This run uses the ASAP7 PDK with modified .lib files. The gates' delay, capacitance and power values were changed, so the results differ from those of the original ASAP7. The other PDK files (.lef, .gds, wire RC) are unchanged.

### src/rtl/branch_predictor.sv
// Fetch-side branch predictor: direct-mapped 2-bit counters with a tagged BTB and registered redirect.
// Define BP_STATS_EN to build the resolved-branch and misprediction counters.
module branch_predictor #(
    parameter int unsigned IDX_BITS = 6,
    parameter int unsigned TAG_BITS = 8,
    parameter int unsigned XLEN     = 32
) (
    input  logic            clk,
    input  logic            reset,
    output logic            ready,
    input  logic            pred_valid,
    input  logic [XLEN-1:0] pred_pc,
    output logic            pred_resp_valid,
    output logic            pred_taken,
    output logic [XLEN-1:0] pred_target,
    input  logic            res_valid,
    input  logic [XLEN-1:0] res_pc,
    input  logic            res_taken,
    input  logic [XLEN-1:0] res_target,
    input  logic            res_pred_taken,
    input  logic [XLEN-1:0] res_pred_target,
    output logic            mispredict,
    output logic [XLEN-1:0] redirect_pc,
    output logic [31:0]     stat_branches,
    output logic [31:0]     stat_mispredicts
);
    localparam int unsigned Entries = 1 << IDX_BITS;

    typedef enum logic [0:0] {StInit, StRun} state_e;

    state_e              state_q;
    logic [IDX_BITS-1:0] sweep_q;
    logic                ready_q;
    logic                resp_valid_q;
    logic                taken_q;
    logic [XLEN-1:0]     target_q;
    logic                mis_q;
    logic [XLEN-1:0]     redirect_q;

    logic                valid_q [Entries];
    logic [1:0]          ctr_q   [Entries];
    logic [TAG_BITS-1:0] tag_q   [Entries];
    logic [XLEN-1:0]     btb_q   [Entries];

    logic [IDX_BITS-1:0] lk_idx, rs_idx;
    logic [TAG_BITS-1:0] lk_tag, rs_tag;
    logic                lk_hit, lk_taken, rs_hit, rs_mis;
    logic [XLEN-1:0]     lk_target, rs_redirect;

    always_comb begin
        lk_idx      = pred_pc[IDX_BITS+1:2];
        lk_tag      = pred_pc[IDX_BITS+TAG_BITS+1:IDX_BITS+2];
        rs_idx      = res_pc[IDX_BITS+1:2];
        rs_tag      = res_pc[IDX_BITS+TAG_BITS+1:IDX_BITS+2];
        lk_hit      = valid_q[lk_idx] && (tag_q[lk_idx] == lk_tag);
        lk_taken    = ready_q && lk_hit && ctr_q[lk_idx][1];
        lk_target   = lk_taken ? btb_q[lk_idx] : pred_pc + XLEN'(4);
        rs_hit      = valid_q[rs_idx] && (tag_q[rs_idx] == rs_tag);
        rs_mis      = (res_taken != res_pred_taken)
                   || (res_taken && (res_target != res_pred_target));
        rs_redirect = res_taken ? res_target : res_pc + XLEN'(4);
    end

    always_ff @(posedge clk) begin
        if (reset) begin
            state_q      <= StInit;
            sweep_q      <= '0;
            ready_q      <= 1'b0;
            resp_valid_q <= 1'b0;
            taken_q      <= 1'b0;
            target_q     <= '0;
            mis_q        <= 1'b0;
            redirect_q   <= '0;
        end else begin
            case (state_q)
                StInit: begin
                    sweep_q <= sweep_q + 1'b1;
                    if (&sweep_q) begin
                        state_q <= StRun;
                        ready_q <= 1'b1;
                    end
                end
                StRun:   state_q <= StRun;
                default: state_q <= StInit;
            endcase
            resp_valid_q <= pred_valid;
            taken_q      <= lk_taken;
            target_q     <= lk_target;
            mis_q        <= res_valid && rs_mis;
            if (res_valid && rs_mis) begin
                redirect_q <= rs_redirect;
            end
        end
    end

    // Table storage is cleared by the INIT sweep rather than by reset itself.
    always_ff @(posedge clk) begin
        if (!reset) begin
            if (state_q == StInit) begin
                valid_q[sweep_q] <= 1'b0;
                ctr_q[sweep_q]   <= 2'b01;
                tag_q[sweep_q]   <= '0;
                btb_q[sweep_q]   <= '0;
            end else if (res_valid) begin
                if (rs_hit) begin
                    if (res_taken) begin
                        btb_q[rs_idx] <= res_target;
                        if (ctr_q[rs_idx] != 2'b11) begin
                            ctr_q[rs_idx] <= ctr_q[rs_idx] + 2'd1;
                        end
                    end else if (ctr_q[rs_idx] != 2'b00) begin
                        ctr_q[rs_idx] <= ctr_q[rs_idx] - 2'd1;
                    end
                end else if (res_taken) begin
                    valid_q[rs_idx] <= 1'b1;
                    tag_q[rs_idx]   <= rs_tag;
                    btb_q[rs_idx]   <= res_target;
                    ctr_q[rs_idx]   <= 2'b10;
                end
            end
        end
    end

`ifdef BP_STATS_EN
    logic [31:0] stat_br_q, stat_mis_q;

    always_ff @(posedge clk) begin
        if (reset) begin
            stat_br_q  <= '0;
            stat_mis_q <= '0;
        end else if (res_valid) begin
            stat_br_q <= stat_br_q + 32'd1;
            if (rs_mis) begin
                stat_mis_q <= stat_mis_q + 32'd1;
            end
        end
    end

    assign stat_branches    = stat_br_q;
    assign stat_mispredicts = stat_mis_q;
`else
    assign stat_branches    = '0;
    assign stat_mispredicts = '0;
`endif

    assign ready           = ready_q;
    assign pred_resp_valid = resp_valid_q;
    assign pred_taken      = taken_q;
    assign pred_target     = target_q;
    assign mispredict      = mis_q;
    assign redirect_pc     = redirect_q;

endmodule
### config.mk
export PLATFORM = asap7
export DESIGN_NAME = branch_predictor
export DESIGN_NICKNAME = d
export VERILOG_FILES = /design/src/rtl/branch_predictor.sv
export SDC_FILE = /design/constraint.sdc
export NUM_CORES = 2
export LEC_CHECK = 0
export BUFFER_PORTS_ARGS = -buffer_cell BUFx2_ASAP7_75t_R
export CAP_MARGIN = 25
export CORE_UTILIZATION = 49
export CORNER = TC
export CTS_BUF_LIST = BUFx4_ASAP7_75t_R BUFx8_ASAP7_75t_R
export CTS_CLUSTER_SIZE = 30
export DETAILED_ROUTE_END_ITERATION = 8
export HOLD_SLACK_MARGIN = 5.0
export MAX_ROUTING_LAYER = M5
export PLACE_DENSITY = 0.69
export SYNTH_ARGS = -nofsm -noshare
export SYNTH_HDL_FRONTEND = slang
export SYNTH_SLANG_ARGS = --single-unit
export TC_NLDM_LIB_FILES = /design/modified/asap7sc7p5t_AO_RVT_TT_nldm_211120.lib /design/modified/asap7sc7p5t_INVBUF_RVT_TT_nldm_220122.lib /design/modified/asap7sc7p5t_OA_RVT_TT_nldm_211120.lib /design/modified/asap7sc7p5t_SIMPLE_RVT_TT_nldm_211120.lib /design/modified/asap7sc7p5t_SEQ_RVT_TT_nldm_220123.lib
### constraint.sdc
# times in ps, capacitances in fF
create_clock -name clk -period 730 [get_ports clk]
set_input_delay 109.5 -clock clk [delete_from_list [all_inputs] [get_ports clk]]
set_output_delay 109.5 -clock clk [all_outputs]
set_load 10 [all_outputs]
### asap7_excerpts/config.mk
# Excerpt of asap7/config.mk
# A value set with ?= is a default, which the design's own settings replace.
export DONT_USE_CELLS          = *x1p*_ASAP7* *xp*_ASAP7*
export DONT_USE_CELLS          += SDF* ICG*
export IO_PLACER_H             ?= M4
export IO_PLACER_V             ?= M5
export PLACE_DENSITY ?= 0.60
export MIN_ROUTING_LAYER       ?= M2
export MIN_CLK_ROUTING_LAYER   ?= M4
export MAX_ROUTING_LAYER       ?= M7
### asap7_excerpts/tech.lef
# Excerpt of asap7/lef/asap7_tech_1x_201209.lef
LAYER M1
  TYPE ROUTING ;
  DIRECTION VERTICAL ;
  PITCH 0.036 ;
  WIDTH 0.018 ;
END M1
LAYER M2
  TYPE ROUTING ;
  DIRECTION HORIZONTAL ;
  WIDTH 0.018 ;
  PITCH 0.045 0.036 ;
END M2
LAYER M3
  TYPE ROUTING ;
  DIRECTION VERTICAL ;
  PITCH 0.036 ;
  WIDTH 0.018 ;
END M3
LAYER M4
  TYPE ROUTING ;
  DIRECTION HORIZONTAL ;
  PITCH 0.048 ;
  WIDTH 0.024 ;
END M4
LAYER M5
  TYPE ROUTING ;
  DIRECTION VERTICAL ;
  PITCH 0.048 ;
  WIDTH 0.024 ;
END M5
LAYER M6
  TYPE ROUTING ;
  DIRECTION HORIZONTAL ;
  PITCH 0.064 ;
  WIDTH 0.032 ;
END M6
LAYER M7
  TYPE ROUTING ;
  DIRECTION VERTICAL ;
  PITCH 0.064 ;
  WIDTH 0.032 ;
  TYPE ROUTING ;
  DIRECTION VERTICAL ;
END M7
# Excerpt of asap7/lef/asap7sc7p5t_28_R_1x_220121a.lef
SITE asap7sc7p5t
  CLASS CORE ;
  SIZE 0.054 BY 0.270 ;
END asap7sc7p5t
### asap7_excerpts/setRC.tcl
# Excerpt of asap7/setRC.tcl
# Resistance in kohm and capacitance in fF, per um of wire. Final timing uses extracted values instead.
set_layer_rc -layer M2 -resistance 4.62311E-02 -capacitance 1.84542E-01
set_layer_rc -layer M3 -resistance 3.63251E-02 -capacitance 1.53955E-01
set_layer_rc -layer M4 -resistance 2.03083E-02 -capacitance 1.89434E-01
set_layer_rc -layer M5 -resistance 1.93005E-02 -capacitance 1.71593E-01
set_layer_rc -layer M6 -resistance 1.18619E-02 -capacitance 1.76146E-01
set_layer_rc -layer M7 -resistance 1.25311E-02 -capacitance 1.47030E-01
set_wire_rc -signal -resistance 3.23151E-02 -capacitance 1.73323E-01
set_wire_rc -clock -resistance 5.13971E-02 -capacitance 1.44549E-01
### asap7_excerpts/modified/cells.lib
/* modified .lib (not the original values) */
/* Excerpt of the modified library that the flow read. Cells: for some kinds of gate, the type with
   the most total area after synthesis. Some cells of the worst setup path after synthesis are
   included. Some of that path's arcs have their delay table, with only the index points near the
   path's slews and loads. Of an arc's conditions, only those that set its delay on the path are
   kept. The other tables are samples, cut to their first index points. Units and nominal
   conditions, the same in each file, are given once. Everything else is left out. */
/* /design/modified/asap7sc7p5t_AO_RVT_TT_nldm_211120.lib (modified) */
library (asap7sc7p5t_AO_RVT_TT_nldm_211120) {
  delay_model : table_lookup;
  capacitive_load_unit (1,ff);
  leakage_power_unit : "1pW";
  time_unit : "1ps";
  voltage_unit : "1V";
  nom_voltage : 0.7;
  lu_table_template (delay_template_7x7_x1) {
    variable_1 : input_net_transition;
    variable_2 : total_output_net_capacitance;
  }
  power_lut_template (power_template_7x7_x1) {
    variable_1 : input_transition_time;
    variable_2 : total_output_net_capacitance;
  }
  cell (AO21x1_ASAP7_75t_R) {
    area : 0.08748;
    leakage_power () {
      value : 139.533;
    }
    pin (Y) {
      direction : output;
      function : "(A1 * A2) + (B)";
      max_capacitance : 46.08;
      internal_power () {
        related_pin : "B";
        when : "(!A1 * !A2)";
        rise_power (power_template_7x7_x1) {
          index_1 ("5, 10");
          index_2 ("0.72, 1.44, 2.88");
          values ( \
            "0.145544, 0.151381, 0.156161", \
            "0.139553, 0.145061, 0.150016" \
          );
        }
      }
    }
    pin (A1) {
      direction : input;
      capacitance : 0.411459;
      rise_capacitance : 0.411459;
      fall_capacitance : 0.405134;
    }
    pin (A2) {
      direction : input;
      capacitance : 0.421815;
      rise_capacitance : 0.421815;
      fall_capacitance : 0.421511;
    }
    pin (B) {
      direction : input;
      capacitance : 0.422345;
      rise_capacitance : 0.417737;
      fall_capacitance : 0.422345;
    }
  }
  cell (AOI21x1_ASAP7_75t_R) {
    area : 0.11664;
    pin (Y) {
      direction : output;
      function : "(!A1 * !B) + (!A2 * !B)";
      max_capacitance : 23.04;
      timing () {
        related_pin : "A2";
        timing_sense : negative_unate;
        timing_type : combinational;
        cell_fall (delay_template_7x7_x1) {
          index_1 ("20, 40");
          index_2 ("1.44, 2.88, 5.76");
          values ( \
            "15.9001, 21.064, 30.8691", \
            "19.9675, 25.9809, 36.5751" \
          );
        }
      }
    }
    pin (A1) {
      direction : input;
      capacitance : 0.823265;
      rise_capacitance : 0.813134;
      fall_capacitance : 0.823265;
    }
    pin (A2) {
      direction : input;
      capacitance : 0.712834;
      rise_capacitance : 0.712834;
      fall_capacitance : 0.712224;
    }
    pin (B) {
      direction : input;
      capacitance : 0.839434;
      rise_capacitance : 0.839434;
      fall_capacitance : 0.837976;
    }
  }
}
/* /design/modified/asap7sc7p5t_INVBUF_RVT_TT_nldm_220122.lib (modified) */
library (asap7sc7p5t_INVBUF_RVT_TT_nldm_211120) {
  lu_table_template (delay_template_7x7_x1) {
    variable_1 : input_net_transition;
    variable_2 : total_output_net_capacitance;
  }
  power_lut_template (power_template_7x7_x1) {
    variable_1 : input_transition_time;
    variable_2 : total_output_net_capacitance;
  }
  cell (BUFx2_ASAP7_75t_R) {
    area : 0.0729;
    leakage_power () {
      value : 114.598;
    }
    pin (Y) {
      direction : output;
      function : "A";
      max_capacitance : 92.16;
      internal_power () {
        related_pin : "A";
        rise_power (power_template_7x7_x1) {
          index_1 ("5, 10");
          index_2 ("1.44, 2.88");
          values ( \
            "0.248524, 0.260409", \
            "0.243312, 0.25421" \
          );
        }
      }
    }
    pin (A) {
      direction : input;
      capacitance : 0.480851;
      rise_capacitance : 0.480851;
      fall_capacitance : 0.480807;
    }
  }
  cell (BUFx6f_ASAP7_75t_R) {
    area : 0.1458;
    pin (Y) {
      direction : output;
      function : "A";
      max_capacitance : 184.32;
      timing () {
        related_pin : "A";
        timing_sense : positive_unate;
        timing_type : combinational;
        cell_fall (delay_template_7x7_x1) {
          index_1 ("5, 10, 20");
          index_2 ("2.88, 5.76");
          values ( \
            "22.8324, 26.0702", \
            "25.4676, 28.7081", \
            "30.615, 33.8096" \
          );
        }
      }
    }
    pin (A) {
      direction : input;
      capacitance : 1.08258;
      rise_capacitance : 1.08152;
      fall_capacitance : 1.08258;
    }
  }
  cell (INVx1_ASAP7_75t_R) {
    area : 0.04374;
    leakage_power () {
      value : 73.1571;
    }
    pin (Y) {
      direction : output;
      function : "!A";
      max_capacitance : 46.08;
      timing () {
        related_pin : "A";
        timing_sense : negative_unate;
        timing_type : combinational;
        cell_rise (delay_template_7x7_x1) {
          index_1 ("5, 10, 20");
          index_2 ("0.72, 1.44");
          values ( \
            "6.63086, 9.4476", \
            "8.35139, 11.1513", \
            "11.1295, 14.6579" \
          );
        }
      }
    }
    pin (A) {
      direction : input;
      capacitance : 0.42775;
      rise_capacitance : 0.42775;
      fall_capacitance : 0.427556;
    }
  }
}
/* /design/modified/asap7sc7p5t_OA_RVT_TT_nldm_211120.lib (modified) */
library (asap7sc7p5t_OA_RVT_TT_nldm_211120) {
  lu_table_template (delay_template_7x7_x1) {
    variable_1 : input_net_transition;
    variable_2 : total_output_net_capacitance;
  }
  cell (OA211x2_ASAP7_75t_R) {
    area : 0.11664;
    leakage_power () {
      value : 205.98;
    }
    pin (Y) {
      direction : output;
      function : "(A1 * B * C) + (A2 * B * C)";
      max_capacitance : 92.16;
    }
    pin (A1) {
      direction : input;
      capacitance : 0.463687;
      rise_capacitance : 0.458967;
      fall_capacitance : 0.463687;
    }
    pin (A2) {
      direction : input;
      capacitance : 0.491063;
      rise_capacitance : 0.490818;
      fall_capacitance : 0.491063;
    }
    pin (B) {
      direction : input;
      capacitance : 0.374121;
      rise_capacitance : 0.374121;
      fall_capacitance : 0.368172;
    }
    pin (C) {
      direction : input;
      capacitance : 0.384231;
      rise_capacitance : 0.384231;
      fall_capacitance : 0.376063;
    }
  }
  cell (OA33x2_ASAP7_75t_R) {
    area : 0.1458;
    pin (Y) {
      direction : output;
      function : "(A1 * B1) + (A1 * B2) + (A1 * B3) + (A2 * B1) + (A2 * B2) + (A2 * B3) + (A3 * B1) + (A3 * B2) + (A3 * B3)";
      max_capacitance : 92.16;
      timing () {
        related_pin : "B2";
        timing_sense : positive_unate;
        timing_type : combinational;
        when : "(A1 * !A2 * !A3 * !B1 * !B3)";
        cell_fall (delay_template_7x7_x1) {
          index_1 ("5, 10");
          index_2 ("1.44, 2.88");
          values ( \
            "35.3357, 39.8412", \
            "36.4305, 40.9326" \
          );
        }
      }
    }
    pin (A1) {
      direction : input;
      capacitance : 0.489965;
      rise_capacitance : 0.488929;
      fall_capacitance : 0.489965;
    }
    pin (A2) {
      direction : input;
      capacitance : 0.461538;
      rise_capacitance : 0.461379;
      fall_capacitance : 0.461538;
    }
    pin (A3) {
      direction : input;
      capacitance : 0.522919;
      rise_capacitance : 0.522919;
      fall_capacitance : 0.515209;
    }
    pin (B1) {
      direction : input;
      capacitance : 0.521419;
      rise_capacitance : 0.515094;
      fall_capacitance : 0.521419;
    }
    pin (B2) {
      direction : input;
      capacitance : 0.503003;
      rise_capacitance : 0.496971;
      fall_capacitance : 0.503003;
    }
    pin (B3) {
      direction : input;
      capacitance : 0.555815;
      rise_capacitance : 0.555815;
      fall_capacitance : 0.555804;
    }
  }
}
/* /design/modified/asap7sc7p5t_SIMPLE_RVT_TT_nldm_211120.lib (modified) */
library (asap7sc7p5t_SIMPLE_RVT_TT_nldm_211120) {
  lu_table_template (delay_template_7x7_x1) {
    variable_1 : input_net_transition;
    variable_2 : total_output_net_capacitance;
  }
  cell (AND2x2_ASAP7_75t_R) {
    area : 0.08748;
    leakage_power () {
      value : 137.803;
    }
    pin (Y) {
      direction : output;
      function : "(A * B)";
      max_capacitance : 92.16;
    }
    pin (A) {
      direction : input;
      capacitance : 0.338328;
      rise_capacitance : 0.338328;
      fall_capacitance : 0.329072;
    }
    pin (B) {
      direction : input;
      capacitance : 0.368425;
      rise_capacitance : 0.368217;
      fall_capacitance : 0.368425;
    }
  }
  cell (AND3x1_ASAP7_75t_R) {
    area : 0.08748;
    pin (Y) {
      direction : output;
      function : "(A * B * C)";
      max_capacitance : 46.08;
      timing () {
        related_pin : "B";
        timing_sense : positive_unate;
        timing_type : combinational;
        cell_fall (delay_template_7x7_x1) {
          index_1 ("5, 10, 20");
          index_2 ("0.72, 1.44");
          values ( \
            "12.0528, 14.2631", \
            "13.5789, 15.7985", \
            "16.3994, 18.624" \
          );
        }
      }
    }
    pin (A) {
      direction : input;
      capacitance : 0.412828;
      rise_capacitance : 0.412371;
      fall_capacitance : 0.412828;
    }
    pin (B) {
      direction : input;
      capacitance : 0.387111;
      rise_capacitance : 0.387111;
      fall_capacitance : 0.378771;
    }
    pin (C) {
      direction : input;
      capacitance : 0.386603;
      rise_capacitance : 0.386603;
      fall_capacitance : 0.377494;
    }
  }
  cell (NAND2x1_ASAP7_75t_R) {
    area : 0.08748;
    leakage_power () {
      value : 106.746;
    }
    pin (Y) {
      direction : output;
      function : "(!A) + (!B)";
      max_capacitance : 46.08;
      timing () {
        related_pin : "B";
        timing_sense : negative_unate;
        timing_type : combinational;
        cell_rise (delay_template_7x7_x1) {
          index_1 ("5, 10, 20");
          index_2 ("0.72, 1.44");
          values ( \
            "9.51347, 12.9753", \
            "11.4831, 14.8805", \
            "15.0385, 18.9613" \
          );
        }
      }
    }
    pin (A) {
      direction : input;
      capacitance : 0.782245;
      rise_capacitance : 0.782245;
      fall_capacitance : 0.753637;
    }
    pin (B) {
      direction : input;
      capacitance : 0.782361;
      rise_capacitance : 0.781186;
      fall_capacitance : 0.782361;
    }
  }
  cell (NOR2x1_ASAP7_75t_R) {
    area : 0.08748;
    leakage_power () {
      value : 75.4978;
    }
    pin (Y) {
      direction : output;
      function : "(!A * !B)";
      max_capacitance : 46.08;
      timing () {
        related_pin : "A";
        timing_sense : negative_unate;
        timing_type : combinational;
        cell_rise (delay_template_7x7_x1) {
          index_1 ("5, 10, 20");
          index_2 ("0.72, 1.44, 2.88");
          values ( \
            "14.6239, 19.0447, 27.7537", \
            "16.9931, 21.4488, 30.2031", \
            "20.7547, 25.7128, 34.514" \
          );
        }
      }
    }
    pin (A) {
      direction : input;
      capacitance : 1.00136;
      rise_capacitance : 0.963743;
      fall_capacitance : 1.00136;
    }
    pin (B) {
      direction : input;
      capacitance : 1.01718;
      rise_capacitance : 1.01718;
      fall_capacitance : 1.01471;
    }
  }
  cell (OR3x1_ASAP7_75t_R) {
    area : 0.08748;
    leakage_power () {
      value : 130.398;
    }
    pin (Y) {
      direction : output;
      function : "(A) + (B) + (C)";
      max_capacitance : 46.08;
    }
    pin (A) {
      direction : input;
      capacitance : 0.567849;
      rise_capacitance : 0.567849;
      fall_capacitance : 0.565836;
    }
    pin (B) {
      direction : input;
      capacitance : 0.53094;
      rise_capacitance : 0.520073;
      fall_capacitance : 0.53094;
    }
    pin (C) {
      direction : input;
      capacitance : 0.531214;
      rise_capacitance : 0.519334;
      fall_capacitance : 0.531214;
    }
  }
  cell (OR5x1_ASAP7_75t_R) {
    area : 0.11664;
    pin (Y) {
      direction : output;
      function : "(A) + (B) + (C) + (D) + (E)";
      max_capacitance : 46.08;
      timing () {
        related_pin : "D";
        timing_sense : positive_unate;
        timing_type : combinational;
        cell_fall (delay_template_7x7_x1) {
          index_1 ("5, 10");
          index_2 ("0.72, 1.44, 2.88");
          values ( \
            "56.7573, 62.4986, 71.7492", \
            "58.1989, 63.9694, 73.1818" \
          );
        }
      }
    }
    pin (A) {
      direction : input;
      capacitance : 0.495995;
      rise_capacitance : 0.495995;
      fall_capacitance : 0.494685;
    }
    pin (B) {
      direction : input;
      capacitance : 0.45088;
      rise_capacitance : 0.43983;
      fall_capacitance : 0.45088;
    }
    pin (C) {
      direction : input;
      capacitance : 0.449286;
      rise_capacitance : 0.437918;
      fall_capacitance : 0.449286;
    }
    pin (D) {
      direction : input;
      capacitance : 0.449891;
      rise_capacitance : 0.438759;
      fall_capacitance : 0.449891;
    }
    pin (E) {
      direction : input;
      capacitance : 0.485706;
      rise_capacitance : 0.473769;
      fall_capacitance : 0.485706;
    }
  }
  cell (TIELOx1_ASAP7_75t_R) {
    area : 0.04374;
    leakage_power () {
      value : 1.70526;
    }
    pin (L) {
      direction : output;
      function : "0";
    }
  }
  cell (XNOR2x2_ASAP7_75t_R) {
    area : 0.16038;
    leakage_power () {
      value : 267.287;
    }
    pin (Y) {
      direction : output;
      function : "(A * B) + (!A * !B)";
      max_capacitance : 92.16;
      timing () {
        related_pin : "B";
        timing_sense : negative_unate;
        timing_type : combinational;
        when : "!A";
        cell_fall (delay_template_7x7_x1) {
          index_1 ("5, 10, 20, 40");
          index_2 ("1.44, 2.88");
          values ( \
            "28.6688, 31.7384", \
            "29.915, 32.9562", \
            "32.1201, 35.1817", \
            "35.4159, 38.4735" \
          );
        }
      }
    }
    pin (A) {
      direction : input;
      capacitance : 0.807304;
      rise_capacitance : 0.803766;
      fall_capacitance : 0.807304;
    }
    pin (B) {
      direction : input;
      capacitance : 0.780489;
      rise_capacitance : 0.780489;
      fall_capacitance : 0.693689;
    }
  }
}
/* /design/modified/asap7sc7p5t_SEQ_RVT_TT_nldm_220123.lib (modified) */
library (asap7sc7p5t_SEQ_RVT_TT_nldm_220123) {
  lu_table_template (delay_template_7x7) {
    variable_1 : input_net_transition;
    variable_2 : total_output_net_capacitance;
  }
  power_lut_template (passive_power_template_7x1) {
    variable_1 : input_transition_time;
  }
  cell (DFFHQNx1_ASAP7_75t_R) {
    area : 0.2916;
    leakage_power () {
      value : 248.116;
    }
    pin (QN) {
      direction : output;
      function : "IQN";
      max_capacitance : 46.08;
      timing () {
        related_pin : "CLK";
        timing_sense : non_unate;
        timing_type : rising_edge;
        cell_rise (delay_template_7x7) {
          index_1 ("5, 10, 20");
          index_2 ("0.72, 1.44");
          values ( \
            "37.9773, 41.9244", \
            "39.3752, 43.3267", \
            "42.0144, 45.967" \
          );
        }
      }
    }
    pin (CLK) {
      direction : input;
      capacitance : 0.384536;
      rise_capacitance : 0.384318;
      fall_capacitance : 0.384536;
      internal_power () {
        when : "(!D * !QN)";
        fall_power (passive_power_template_7x1) {
          index_1 ("5, 10, 20");
          values ( \
            "0.550884, 0.547589, 0.541926" \
          );
        }
      }
    }
    pin (D) {
      direction : input;
      capacitance : 0.452646;
      rise_capacitance : 0.452646;
      fall_capacitance : 0.450122;
    }
    ff (IQN,IQNN) {
      clocked_on : "CLK";
      next_state : "!D";
    }
  }
}
Results with the modified .lib:
==> Use of the excerpt's cells after synthesis <==
{ "synth_cells_by_type": {"columns": ["cell", "count", "area_um2"], "rows": [
  ["DFFHQNx1", 2827, 824.353],
  ["BUFx2", 3767, 274.614],
  ["AO21x1", 2876, 251.592],
  ["NOR2x1", 2144, 187.557],
  ["OA211x2", 739, 86.197],
  ["AND2x2", 731, 63.948],
  ["OR3x1", 706, 61.761],
  ["NAND2x1", 597, 52.226],
  ["AOI21x1", 301, 35.109],
  ["AND3x1", 386, 33.767],
  ["INVx1", 491, 21.476],
  ["XNOR2x2", 47, 7.538],
  ["BUFx6f", 29, 4.228],
  ["OA33x2", 16, 2.333],
  ["OR5x1", 10, 1.166],
  ["TIELOx1", 1, 0.044],
  ["other types (30)", 2025, 266.712],
  ["all cells", 17693, 2174.622]
]} }

==> Worst setup path after synthesis, arc by arc <==
Ideal clock, no wire load.
{ "synth_launch": {"kind": "input to register", "input_arrival_ps": 109.5} }
{ "synth_path_arcs": {"columns": ["cell", "pins", "edge_in_out", "input_slew_ps", "fanout", "load_fF", "cell_delay_ps"], "rows": [
  ["BUFx6f", "A -> Y", "fall -> fall", 0.0, 6, 5.54, 23.2],
  ["BUFx12f", "A -> Y", "fall -> fall", 15.8, 10, 10.37, 31.8],
  ["BUFx6f", "A -> Y", "fall -> fall", 16.6, 10, 4.59, 30.8],
  ["BUFx2", "A -> Y", "fall -> fall", 14.4, 10, 6.24, 44.4],
  ["OA211x2", "A2 -> Y", "fall -> fall", 36.4, 1, 0.53, 37.2],
  ["OR3x1", "B -> Y", "fall -> fall", 12.0, 1, 0.38, 34.7],
  ["AND3x1", "B -> Y", "fall -> fall", 12.8, 1, 0.50, 13.7],
  ["OA33x2", "B2 -> Y", "fall -> fall", 6.1, 1, 0.78, 33.5],
  ["NAND2x1", "B -> Y", "fall -> rise", 14.0, 1, 0.78, 13.2],
  ["XNOR2x2", "B -> Y", "rise -> fall", 16.8, 1, 0.45, 29.3],
  ["OR5x1", "D -> Y", "fall -> fall", 7.3, 1, 0.57, 56.2],
  ["BUFx3", "A -> Y", "fall -> fall", 19.1, 9, 6.27, 40.6],
  ["OAI21x1", "A1 -> Y", "fall -> rise", 26.9, 7, 3.80, 28.4],
  ["BUFx3", "A -> Y", "rise -> rise", 40.6, 10, 5.12, 45.4],
  ["AOI21x1", "A2 -> Y", "rise -> fall", 28.7, 5, 2.67, 22.4],
  ["BUFx3", "A -> Y", "fall -> fall", 34.9, 10, 7.78, 50.6],
  ["BUFx5", "A -> Y", "fall -> fall", 32.2, 10, 13.84, 59.6],
  ["BUFx3", "A -> Y", "fall -> fall", 37.1, 10, 8.38, 52.6],
  ["OA31x2", "A1 -> Y", "fall -> fall", 34.1, 1, 0.84, 27.4],
  ["AOI21x1", "B -> Y", "fall -> rise", 10.9, 1, 0.45, 13.0]
]} }
{ "synth_capture": {"arrival_ps": 797.4, "t_required_ps": 713.4, "slack_ps": -84.0} }

Results with the modified .lib:
==> impl_metrics.tcl <==
set metrics [dict create \
    syn_area_sq_um 2170 \
    setup_viol 38 \
    finalWorstSetupSlack_ps -8.52 \
    start_kind "input port" \
    cts_made_buffers 332 \
    drive_above_1_share_pct 29.4 \
    antenna_cells 0 \
    grt_pass1_wl_um 82800 \
    rr_startpoint "tag_q[39][7]$_DFFE_PP_" \
    viasPerCell 9.04 \
    cp_num_buf_inv 6 \
    synthArstFlopShare_pct 0 \
    ant_nets 0 \
    grtUsagem4_pct 4.16 \
    maxCapViolations 0 \
    synth_seq_area_share_pct 37.9 \
    wl_m3_um 27600 \
    insertion_delay_ps 208 \
    post-route-period-util_pct 101 \
    fin_util_pct 48.6 \
    cts_tree "done" \
    tns_ps -159 \
    start_util_pct 49.2 \
    dp_cells 15800 \
    nNetsFinal 15800 \
    wl_per_cell_um 3.53 \
    ios 266 \
    grt_max_degree 96 \
    grtUsagem3_pct 28.5 \
    m2_usage_pct 34.1 \
    p_leak_nw 2240 \
    vdd_ir_drop_max_v 0.00193 \
    r2r_slack_ps 0.09 \
    cts-root-buf "BUFx8" \
    worstHoldEndpoint "btb_q[16][15]$_DFFE_PP_" \
    firstDrtPassIters 5 \
    cp.required_ps 923 \
    cts_htree_levels 5 \
    die_area_sq_um 4710 \
    arrival_ps 931 \
    die_w_um 68.6 \
    grt.overflow.total 0 \
    rsz0062_at_grt "yes" \
    final_common_cell "AO21x1" \
    tightest_slew_ps 280 \
    dieHeight_um 68.6 \
    max_freq_mhz 1350 \
    final_area_sq_um 2150 \
    hp-class "input port to flip-flop" \
    vias 151000 \
    synth-seq-cells 2827 \
    cpPeakStageDelay_ps 83 \
    yosysUniqueCellTypes 46 \
    synth_ff_type "DFFHQNx1" \
    hp-start "res_target[15]" \
    final_hold_viol_count 0 \
    yosys_warnings 1 \
    crit_slowest_cell "OR5x2" \
    area_delta_synth_final_pct -1.20 \
    cp_max_fo 22 \
    cp_top_family "simple AND/OR/NAND/NOR gates" \
    drt_iter0_drc 4402 \
    min_period_ps 739 \
    placed_cell_area_sq_um 2050 \
    numPortBuffers 201 \
    nFillCells 21600 \
    slew_viol_final 0 \
    wl_m2_um 20800 \
    grt_pass1_vias 127000 \
    crit_chain "BUFx4 -> BUFx3 -> AND2x2 -> OA211x2 -> OR4x1 -> NAND3x1 -> AO32x1 -> XOR2x2 -> OR5x2 -> BUFx3 -> OA211x2 -> AO21x2 -> OR4x2 -> BUFx6f -> BUFx12f -> NOR2x2 -> BUFx6f -> OAI21x1" \
    endpoint_kind "flip-flop" \
    status "finished with violations" \
    hpwl_um 39100 \
    reg2reg_to "tag_q[50][1]$_DFFE_PP_" \
    wirelength_um 58900 \
    reg2reg_depth 17 \
    final_cell_count_no_fill 16700 \
    drc_errors 0 \
    rows 246 \
    cts.clk_slew.worst_paths_ps 22 \
    hold_depth 4 \
    final_cell_mix "AO21x1, DFFHQNx1, NOR2x1" \
    clockBufferDepth 4 \
    gp_congestion 0.734 \
    synth_cells 17700 \
    wl_m4_um 8410 \
    core_area_sq_um 4420 \
    violations "negative setup slack" \
    critPathKind "input port to flip-flop" \
    clock_skew_ps 15.1 \
    avgSynthCellArea_sq_um 0.123 \
    track_usage_pct 18.6 \
    totalPowerFinal_mw 10.3 \
    power.density_nw_per_um2 4780 \
    clock-sinks 2827 \
    maxSlewHeadroom_pct 12.5 \
    busiest_layer "M2" \
]
flip-flops by register name (all words and copies together) (netlist names):
name             cells
ctr_q              128
valid_q             64
pred_resp_valid      1
sweep_q              6
redirect_pc         32
pred_taken           1
state_q              1
btb_q             2048
mispredict           1
ready                1
pred_target         32
tag_q              512
per-layer routing:
metal  up-vias  part of all wire, %
M7           -                    0
M6           0                    0
M5           0                  3.4
M4        1308                   14
M3       11900                   47
M2       83300                   35
M1       54200                    -
area by class of cell:
cell class | count | area [sq um] | share of cell area (%)
clock buffers | 425 | 74.4 | 3.46
clock inverters | 144 | 8.92 | 0.415
inverters | 492 | 21.9 | 1.02
multi-input cells | 10500 | 1040 | 48.6
flip-flops and latches | 2827 | 824 | 38.4
well taps | 740 | 21.6 | 1.00
tie cells | 64 | 2.80 | 0.130
repair buffers | 1469 | 150 | 7.00
synth_stat cells, types with 25 or more instances:
library cell | n | area [sq um]
OA31x2 | 66 | 14.4
OA21x2 | 385 | 39.3
AND2x2 | 731 | 63.9
XOR2x2 | 38 | 6.09
NAND2x1 | 597 | 52.2
OR3x1 | 706 | 61.8
AO21x1 | 2876 | 252
BUFx6f | 29 | 4.23
OR2x2 | 92 | 8.05
AOI21x1 | 301 | 35.1
BUFx2 | 3767 | 275
NOR2x1 | 2144 | 188
NOR2x2 | 31 | 4.52
AND4x1 | 77 | 7.86
XNOR2x2 | 47 | 7.54
OA211x2 | 739 | 86.2
OA222x2 | 234 | 40.9
OR4x1 | 52 | 5.31
INVx1 | 491 | 21.5
AO221x1 | 152 | 22.2
AOI211x1 | 25 | 4.37
OAI21x1 | 387 | 45.1
DFFHQNx1 | 2827 | 824
BUFx3 | 58 | 5.07
OA22x2 | 294 | 42.9
AO22x1 | 33 | 4.33
AO32x1 | 28 | 3.27
AND3x1 | 386 | 33.8
worst register-to-register path, stage delays in order, from the launching register on:
cell      delay (ps)
DFFHQNx1          49
AND2x2            21
AO21x1            24
AO22x1            31
OR3x1             48
NAND3x1           32
AO32x1            46
XOR2x2            26
OR5x2             83
BUFx3             41
OA211x2           30
AO21x2            40
OR4x2             78
BUFx6f            49
BUFx12f           37
NOR2x2            31
BUFx6f            43
OAI21x1           12
how the worst max path moves through the flow:
stage / start / endpoint / depth (start not counted)
final: res_pc[4] / tag_q[50][1]$_DFFE_PP_ / 18
after global routing: tag_q[39][7]$_DFFE_PP_ / tag_q[50][3]$_DFFE_PP_ / 17
after CTS: tag_q[9][5]$_DFFE_PP_ / tag_q[50][5]$_DFFE_PP_ / 17
after detailed placement: res_pc[4] / tag_q[2][4]$_DFFE_PP_ / 17
after global placement: res_pc[2] / tag_q[2][6]$_DFFE_PP_ / 19
after floorplan: res_pc[2] / valid_q[57]$_DFFE_PP_ / 20
power by group:
part,total [mW],leakage [nW],switching (mW),internal (mW)
clock network,4.33,96.0,1.48,2.85
registers,4.71,653,0.105,4.60
logic,1.24,1490,0.527,0.710
cells by family (layout without fill, tap and decap cells):
kind of cell           count (synthesis)  in the layout  share of synthesized area [%]
XOR/XNOR                              86             86                          0.635
buffers and inverters               4361           2530                           14.1
flip-flops                          2827           2827                           37.9
AO/OA/AOI/OAI                       5561           5561                           27.4
other                                  1             64                        0.00201
AND/OR/NAND/NOR                     4857           4857                           19.9
metrics by stage:
step	setup WS [ps]	hold WS, ps
after floorplan	-45.2	39.8
after global placement	-193	41.0
after detailed placement	-195	41.3
after CTS	-0.213	5.31
after global routing	-4.23	17.2
final	-8.52	35.2
what timing repair did:
action | in CTS | in global routing
hold buffers | 241 | 0
hold endpoints to repair | 479 | 0
setup endpoints to repair | 25 | 154
setup buffers | 5 | 10
pin swaps | 3 | 11
resized for setup | 4 | 5
gates cloned | 1 | 0
Power figures use the tool's default switching activity.
